===== config.mk =====
export PLATFORM = asap7
export DESIGN_NAME = cordic_rotator
export DESIGN_NICKNAME = d
export VERILOG_FILES = /design/src/rtl/cordic_pkg.sv /design/src/rtl/cordic_rotator_stage.sv /design/src/rtl/cordic_rotator.sv
export SDC_FILE = /design/constraint.sdc
export NUM_CORES = 1
export LEC_CHECK = 0
export ABC_CLOCK_PERIOD_IN_PS = 1290
export BUFFER_PORTS_ARGS = -buffer_cell BUFx2_ASAP7_75t_R
export CAP_MARGIN = 30
export CORE_ASPECT_RATIO = 1.25
export CORE_MARGIN = 1
export CORE_UTILIZATION = 53
export CORNER = WC
export DETAILED_ROUTE_END_ITERATION = 16
export PLACE_DENSITY = 0.83
export SYNTH_ARGS = -nofsm -noshare
export SYNTH_HDL_FRONTEND = slang
export SYNTH_HIERARCHICAL = 1
export SYNTH_MINIMUM_KEEP_SIZE = 0
export SYNTH_SLANG_ARGS = --single-unit

===== constraint.sdc =====
# times in ps, capacitances in fF
create_clock -name clk -period 1290 [get_ports clk]
set_input_delay 193.5 -clock clk [delete_from_list [all_inputs] [get_ports clk]]
set_output_delay 193.5 -clock clk [all_outputs]
set_load 1 [all_outputs]

===== src/rtl/cordic_pkg.sv =====
// Shared Q2.30 constants, arctangent table and FSM state type for the CORDIC rotator.
package cordic_pkg;

  localparam int WIDTH     = 32;
  localparam int FRAC_BITS = 30;

  localparam logic signed [WIDTH-1:0] PI_2     = 32'sh6487ED51;
  localparam logic signed [WIDTH-1:0] CORDIC_K = 32'sh26DD3B6A;
  localparam logic signed [WIDTH-1:0] ONE      = 32'sh40000000;

  typedef enum logic [1:0] {
    IDLE   = 2'd0,
    ROTATE = 2'd1,
    DONE   = 2'd2
  } state_t;

  // atan(2^-i) in Q2.30; beyond i=10 the value is 2^(30-i) less a sub-LSB term.
  function automatic logic signed [WIDTH-1:0] atan_lut(input logic [4:0] i);
    logic signed [WIDTH-1:0] a;
    case (i)
      5'd0:    a = 32'sh3243F6A9;
      5'd1:    a = 32'sh1DAC6705;
      5'd2:    a = 32'sh0FADBAFD;
      5'd3:    a = 32'sh07F56EA7;
      5'd4:    a = 32'sh03FEAB77;
      5'd5:    a = 32'sh01FFD55C;
      5'd6:    a = 32'sh00FFFAAB;
      5'd7:    a = 32'sh007FFF55;
      5'd8:    a = 32'sh003FFFEB;
      5'd9:    a = 32'sh001FFFFD;
      5'd10:   a = 32'sh00100000;
      5'd11:   a = 32'sh00080000;
      5'd12:   a = 32'sh00040000;
      5'd13:   a = 32'sh00020000;
      5'd14:   a = 32'sh00010000;
      5'd15:   a = 32'sh00008000;
      5'd16:   a = 32'sh00004000;
      5'd17:   a = 32'sh00002000;
      5'd18:   a = 32'sh00001000;
      5'd19:   a = 32'sh00000800;
      5'd20:   a = 32'sh00000400;
      5'd21:   a = 32'sh00000200;
      5'd22:   a = 32'sh00000100;
      5'd23:   a = 32'sh00000080;
      5'd24:   a = 32'sh00000040;
      5'd25:   a = 32'sh00000020;
      5'd26:   a = 32'sh00000010;
      5'd27:   a = 32'sh00000008;
      5'd28:   a = 32'sh00000004;
      5'd29:   a = 32'sh00000002;
      default: a = 32'sh00000001;
    endcase
    return a;
  endfunction

endpackage


===== src/rtl/cordic_rotator_stage.sv =====
// One combinational CORDIC micro-rotation (rotation mode), driven by the sign of z.
module cordic_stage
  import cordic_pkg::*;
(
  input  logic signed [WIDTH-1:0] x,
  input  logic signed [WIDTH-1:0] y,
  input  logic signed [WIDTH-1:0] z,
  input  logic        [4:0]       i,
  output logic signed [WIDTH-1:0] x_nxt,
  output logic signed [WIDTH-1:0] y_nxt,
  output logic signed [WIDTH-1:0] z_nxt
);

  logic signed [WIDTH-1:0] xs;
  logic signed [WIDTH-1:0] ys;
  logic signed [WIDTH-1:0] a;

  always_comb begin
    xs = x >>> i;
    ys = y >>> i;
    a  = atan_lut(i);
    // z == 0 rotates in the positive direction
    if (!z[WIDTH-1]) begin
      x_nxt = x - ys;
      y_nxt = y + xs;
      z_nxt = z - a;
    end else begin
      x_nxt = x + ys;
      y_nxt = y - xs;
      z_nxt = z + a;
    end
  end

endmodule


===== src/rtl/cordic_rotator.sv =====
// Iterative rotation-mode CORDIC: Q2.30 angle in, cos/sin out, one micro-rotation per clock.
// Build option CORDIC_GAIN_COMP_EN seeds x with K so outputs are unscaled cos/sin.
//
// state  | meaning
// IDLE   | ready for an angle
// ROTATE | running ITER micro-rotations
// DONE   | result (or domain error) held until out_ready
module cordic_rotator
  import cordic_pkg::*;
#(
  parameter int ITER = 16
) (
  input  logic             clk,
  input  logic             rst_n,
  input  logic             in_valid,
  output logic             in_ready,
  input  logic [WIDTH-1:0] in_theta,
  output logic             out_valid,
  input  logic             out_ready,
  output logic [WIDTH-1:0] out_cos,
  output logic [WIDTH-1:0] out_sin,
  output logic             out_err
);

`ifdef CORDIC_GAIN_COMP_EN
  localparam logic signed [WIDTH-1:0] X0 = CORDIC_K;
`else
  localparam logic signed [WIDTH-1:0] X0 = ONE;
`endif
  localparam logic [4:0] LAST = 5'(ITER - 1);

  state_t                  state, state_nxt;
  logic signed [WIDTH-1:0] x, y, z;
  logic signed [WIDTH-1:0] x_n, y_n, z_n;
  logic        [4:0]       i;
  logic                    theta_bad;
  logic                    accept;
  logic                    last;

  cordic_stage u_stage (
    .x     (x),
    .y     (y),
    .z     (z),
    .i     (i),
    .x_nxt (x_n),
    .y_nxt (y_n),
    .z_nxt (z_n)
  );

  assign theta_bad = ($signed(in_theta) > PI_2) || ($signed(in_theta) < -PI_2);
  assign in_ready  = (state == IDLE);
  assign out_valid = (state == DONE);

  always_comb begin
    state_nxt = state;
    accept    = 1'b0;
    last      = (i == LAST);
    case (state)
      IDLE: if (in_valid) begin
        accept    = 1'b1;
        state_nxt = theta_bad ? DONE : ROTATE;
      end
      ROTATE:  if (last) state_nxt = DONE;
      DONE:    if (out_ready) state_nxt = IDLE;
      default: state_nxt = IDLE;
    endcase
  end

  always_ff @(posedge clk) begin
    if (!rst_n) begin
      state   <= IDLE;
      x       <= '0;
      y       <= '0;
      z       <= '0;
      i       <= '0;
      out_cos <= '0;
      out_sin <= '0;
      out_err <= 1'b0;
    end else begin
      state <= state_nxt;
      case (state)
        IDLE: if (accept) begin
          if (theta_bad) begin
            out_err <= 1'b1;
            out_cos <= '0;
            out_sin <= '0;
          end else begin
            x <= X0;
            y <= '0;
            z <= $signed(in_theta);
            i <= '0;
          end
        end
        ROTATE: begin
          x <= x_n;
          y <= y_n;
          z <= z_n;
          i <= i + 5'd1;
          if (last) begin
            out_cos <= x_n;
            out_sin <= y_n;
            out_err <= 1'b0;
          end
        end
        default: ;
      endcase
    end
  end

endmodule


# Word-level counts from Yosys, hierarchy flattened
# Memory sizes are Yosys's and may differ from the RTL's. A register that Yosys moved wholly into a read port is not among the register bits.
# Cells that the tools add are included.
# op_classes
addsub	7
order_cmp	2
n_eq_ne	9
shifts	2
n_mux	34
n_reduce_logical	6
# ops
op	n
two-way mux 32 bit	13
case mux 32 bit (2 select lines)	5
adder 32 bit	3
subtractor 32 bit	3
>>> shifter 32 x 5 -> 32 bit	2
> comparator 32 bit, second input constant	1
< comparator 32 bit, second input constant	1
two-way mux 5 bit	4
case mux 5 bit (2 select lines)	1
two-way mux 2 bit	4
inequality test 2 x 1 -> 1 bit, second input constant	3
inequality test 2 bit, second input constant	3
case mux 2 bit (3 select lines)	1
AND reduction 3 bit	2
adder 5 x 1 -> 5 bit, second input constant	1
== test 5 x 4 -> 1 bit, second input constant	1
two-way mux 1 bit	5
AND reduction 4 bit	1
== test 2 x 1 -> 1 bit, second input constant	1
== test 2 bit, second input constant	1
logical NOT 2 bit	1
case mux 1 bit (2 select lines)	1
nonzero test 2 bit	1
logical OR 1 bit	1
# word_totals
regBits	168
romBits	960
out_inout_bits	67
n_memories	1
# mem_list
name	depth	width	rd	rd_ports_with_merged_regs	wr	line_no	rtl
(name not given)	32	30	1	1	0	cordic_pkg.sv:20	case (i)

# Logic depth before layout (Yosys ltp)
# depth
word_depth	7
depth_mapped	26

# Modules after synthesis
# The synthesis kept the hierarchy.
# modules_own_cells
mod	n_inst	cells_each	area_each_um2	seq_area_each_um2
cordic_stage	1	2341	257.906	0.000
cordic_rotator	1	1023	125.388	48.989

# Worst setup path before layout
# No wires, ideal clock.
# synth_path
path_kind	reg2reg
from	reg i[0]
to	reg out_cos[24]
setup_time_ps	28.3
arrival_ps	1086.6
t_required_ps	1261.7
path_slack_ps	175.1
path_stages_with_launch	24
path_buffers	3
synth_period_minus_slack_ps	1114.9
cell_sequence	DFFHQNx1 -> INVx1 -> BUFx12f -> BUFx12f -> BUFx2 -> NAND2x1 -> OA211x2 -> AO21x1 -> AO22x1 -> OR5x1 -> XNOR2x2 -> INVx1 -> FAx1 -> AND2x2 -> OA221x2 -> OA221x2 -> OA211x2 -> OA211x2 -> OA31x2 -> AO21x1 -> AO221x1 -> XOR2x2 -> AO32x1 -> OA21x2
# synth_between
elab_chain_cells	5
word_cells_on_any_way	9
# synth_rtl
element	line_no	rtl
from (decl)	cordic_rotator.sv:35	logic [4:0] i;
from (signal assigned)	cordic_rotator.sv:98	i <= i + 5'd1;
>>> shifter 32 x 5 -> 32 bit (*)	cordic_rotator_stage.sv:20	ys = y >>> i;
subtractor 32 bit / adder 32 bit (equally long branches)	cordic_rotator_stage.sv:24, cordic_rotator_stage.sv:28	
two-way mux 32 bit (*)	cordic_rotator_stage.sv:23	if (!z[WIDTH-1]) begin
via x_n[24]	cordic_rotator.sv:34	logic signed [WIDTH-1:0] x_n, y_n, z_n;
two-way mux 32 bit (*)	cordic_rotator.sv:99	if (last) begin
case mux 32 bit (2 select lines) (*)	cordic_rotator.sv:81	case (state)
to (signal assigned)	cordic_rotator.sv:100	out_cos <= x_n;
to (decl)	cordic_rotator.sv:20	output logic [WIDTH-1:0] out_cos,
# Mark *: on every way through the listed nets, which the timed path passes. The rest lies on a longest branch. The select of a mux whose other input is x is not followed.
# A chain may end at the register's enable or synchronous reset.

# Final worst setup path
# layout_path
from	reg i[0]
to	reg out_sin[31]
# layout_between
elab_chain_cells	5
word_cells_on_any_way	9
# layout_rtl
element	line_no	rtl
>>> shifter 32 x 5 -> 32 bit (*)	cordic_rotator_stage.sv:19	xs = x >>> i;
adder 32 bit / subtractor 32 bit (equally long branches)	cordic_rotator_stage.sv:25, cordic_rotator_stage.sv:29	
two-way mux 32 bit (*)	cordic_rotator_stage.sv:23	
via y_n[31]	cordic_rotator.sv:34	
two-way mux 32 bit (*)	cordic_rotator.sv:99	
case mux 32 bit (2 select lines) (*)	cordic_rotator.sv:81	
to (signal assigned)	cordic_rotator.sv:101	out_sin <= y_n;
to (decl)	cordic_rotator.sv:21	output logic [WIDTH-1:0] out_sin,
# Marked as above.

==> out/results.txt <==
For the worst setup path, the data arrival time is 1362 ps. The share of async-settable or async-resettable flops after synthesis was 0; the design internal power was 0.00115 W. The worst setup path is captured at a register. The number of buffers added on ports is 102.

The first global-routing pass estimated 15200 um of wire. The switching fraction of total power works out to 0.464. The number of search-and-repair iterations in the first detailed-routing pass was 5. Clock skew on the completed layout was measured at 19.8 ps. The layout overhead on the synthesized area was 0.806%.

The power density normalized to cell area is 5570 nW/um^2. Counting the fill cells in the layout gives 3721. STA classifies the critical path startpoint as a register. The setup check on the worst reg-to-reg path leaves a slack of 44 ps. The later pin in the worst-skew pair is clocked with a latency of 131 ps. The overall power after layout is 0.00215 W. The worst-case headroom to the max-slew limit is 0.0948.

After detailed placement, the total cell area comes to 378 um^2. The critical setup path kind was reg -> reg. In this run the post-CTS setup repair buffer count came out at 0. For the synthesized area, the log shows 383 um^2.

The adder and majority cell fraction of the synthesized area works out to 0.0252. The run gives 0.071 as the power share of the clock group. The total of warnings raised by yosys was 33; the total CTS buffers was 17. The part of the power in combinational logic is 0.848. For the sequential-to-total area share from yosys stat, the log shows 0.128.

Critical path data required time: 1406 ps. The largest total area in the synthesized netlist belongs to DFFHQNx1. The post-route DRC violation count came out at 0. The fraction of layout cells with a size suffix above 1 came out at 0.401. The class of the tightest hold or removal check is reg -> reg.

The pin slew with the least headroom to its limit is 290 ps, and the XOR/XNOR share of the synthesized area is 0.0956. The logs give 386 um^2 for the total non-filler cell area in the finished layout and 1062 for the initial detailed-routing violation count. The sequential share of power was 0.080; the number of slew-limit violations in the final report was 0. The number of cells on the worst reg-to-reg path is 20. The clock net in this run drives a total of 168 sinks. TritonCTS built the clock tree. For the net switching power of the design, the log shows 0.000998 W. The most critical setup path has its startpoint at i[0]. In the final timing run, aggregate negative setup slack is 0 ps.

After synthesis, the mean cell area works out to 0.114 um^2. The capturing point of the worst reg2reg path is out_sin[31]. 0 antenna diodes ended up in the layout. The reg-to-reg critical path startpoint was i[0]. Ranked by total cell area, the synthesized netlist is headed by DFFHQNx1 (13%), XNOR2x2 (6.5%), AND2x2 (5.8%), OA21x2 (5.3%), AO21x1 (5.1%). The overall via count from detail_route came out at 33044.

Summed over all cells, the static leakage comes to 5320 nW. The HPWL after detailed placement is 7950 um. Setup repair after global routing left no endpoint under its margin. Leaving out fill and tap cells, the most frequent cells in the layout are INVx1 (288), AND2x2 (255), AO21x1 (223), NAND2x1 (212), OA21x2 (198).

Registers take 49.0 um^2. Synthesis inferred 168 register bits. The count of nets left with antenna violations once routing finished came out at 0. 103 I/O pins were placed. The net count of the finished layout is 3284.

Across the run, the number of max-cap violations was 0. The congestion estimate from routability-driven global placement came to 0.762. The proportion of netlist area held by the largest area contributor is 0.128. Counting every net in the synthesized netlist gives 3403.

The number of placement rows was 111; the width of the chip was 26.1 um. The total global routing track utilization was 0.143; the maximum number of pins on one net before global-route repair was 103. The clock period could shrink to 1246 ps. For this run the aggregate overflow at the end of global routing stands at 0.

In this run the vertical extent of the chip is 32.1 um. Based on the critical path, the design can be clocked at up to 0.803 GHz. The average wire length per cell after detail routing was 2.96 um. The floorplan step defined a die boundary enclosing 835 um^2. Hold timing on the final database bottoms out at a slack of 79.2 ps.

For this design, the CTS-stage hold fixing added 0 buffers. The tools report the clock tree root buffer cell as BUFx8. After technology mapping, the gate count stands at 3364. The run gives 4 as the deepest level of the CTS H-tree. The library cell used most frequently in the layout, excluding fill and tap cells, is INVx1.

The most used flip-flop cell after synthesis is DFFHQNx1. The simple-gate share of the synthesized area came out at 0.271. The clock transition at the register clock pins on the worst setup and hold paths after CTS was 21 ps. The flow ran to the end, and the final reports show no timing, DRC or antenna violations. In the routed layout, each cell is associated on average with a via count of 9.50. Setup violations remaining at the end of the flow were counted as 0.

The starting density of the core was 0.533; the maximum ir drop on the vdd rail was 3.50 mV. Summed over all layers, the routed wires come to 10300 um. The synthesized netlist contains 50 unique library cells. The post-cts resize count is 0, and the peak fanout along the critical path is 47. In the final layout, the multi-input gates occupy 294 um^2. The maximum number of buffers from clock root to sink is 2. The number of hold violations in the final report is 0. The most critical setup path has its endpoint at out_sin[31]. The largest family of logic cells by synthesized area is compound AO/OA/AOI/OAI gates. The core footprint was 719 um^2. The fraction of the mapped netlist area in compound gates works out to 0.375. The run gives 28285 as the number of global-route vias before repair.

The final critical-path share of the clock period was 0.966.
[cell type report]
type                       instances  area share
clock inverter                    10     0.00449
multi-input combinational       2569       0.761
tap                              222      0.0168
clock buffer                      22      0.0178
inverter                         301      0.0350
timing repair buffer             188      0.0384
sequential                       168       0.127
[flip-flops by register name, indices dropped and copies added (netlist names)]
signal   cells
out_cos     32
out_sin     32
x           32
y           32
z           32
i            5
state        2
out_err      1
[critical path, stage by stage (launching register included)]
cell	delay [ps]
DFFHQNx1	103
INVx4	54
BUFx6f	69
AND2x4	51
AO21x1	40
AO222x2	68
AO32x1	54
OR4x1	77
OR5x2	107
NOR3x1	53
BUFx2	68
AO21x1	36
AND5x1	81
AND2x4	49
NAND2x1	21
OR4x1	62
OA31x2	38
OA211x2	69
XNOR2x1	40
AO32x1	44
OA21x2	38
[routing by layer]
metal,global-route usage,vias to the layer above,wire [um]
M5,0.0608,31,635
M4,0.0409,500,1470
M6,0.0000749,10,21
M1,-,12045,-
M2,0.294,17429,3020
M7,0.00688,-,66
M3,0.294,3029,5070
[kinds of logic (layout without fill, tap and decap cells)]
family | Yosys count | after routing
AO/OA/AOI/OAI | 1154 | 1154
XOR/XNOR | 228 | 228
adder cells (fa/ha/maj) | 72 | 72
buffers and inverters | 627 | 521
flip-flops | 168 | 168
AND/OR/NAND/NOR | 1115 | 1115
[power by group through the flow]
stage | Clock (W) | Sequential [W] | Combinational, W
floorplan | 0 | 0.000175 | 0.00162
global placement | 0 | 0.000176 | 0.00178
CTS | 0.000155 | 0.000172 | 0.00180
global route | 0.000159 | 0.000173 | 0.00188
finish | 0.000154 | 0.000172 | 0.00182
detailed placement | 0 | 0.000176 | 0.00179
[synthesized netlist by cell type, types with 75 or more instances]
library cell,number
AND2x2,255
AND3x1,187
AO21x1,224
AO32x1,159
BUFx2,230
BUFx3,75
DFFHQNx1,168
INVx1,300
NAND2x1,212
NOR2x1,92
OA211x2,155
OA21x2,198
OR3x1,117
XNOR2x2,155
[worst min path at each step]
stage	to	cells after the start	slack, ps	from
after floorplan	x[30]	1	76	x[30]
after global placement	x[30]	1	78	x[30]
after detailed placement	x[30]	1	79	x[30]
after CTS	x[30]	1	79	x[30]
after global routing	x[30]	1	81	x[30]
final	x[30]	1	79	x[30]
[per-stage QoR]
stage           util  instances  worst slack, ps
6_report       0.538       3480             44.5
5_1_grt        0.538       3480             32.0
4_1_cts        0.538       3480             65.2
3_5_place_dp   0.526       3448             74.0
3_3_place_gp   0.526       3448             85.2
2_1_floorplan      -       3364              175
(Power assumes the default switching activity.)
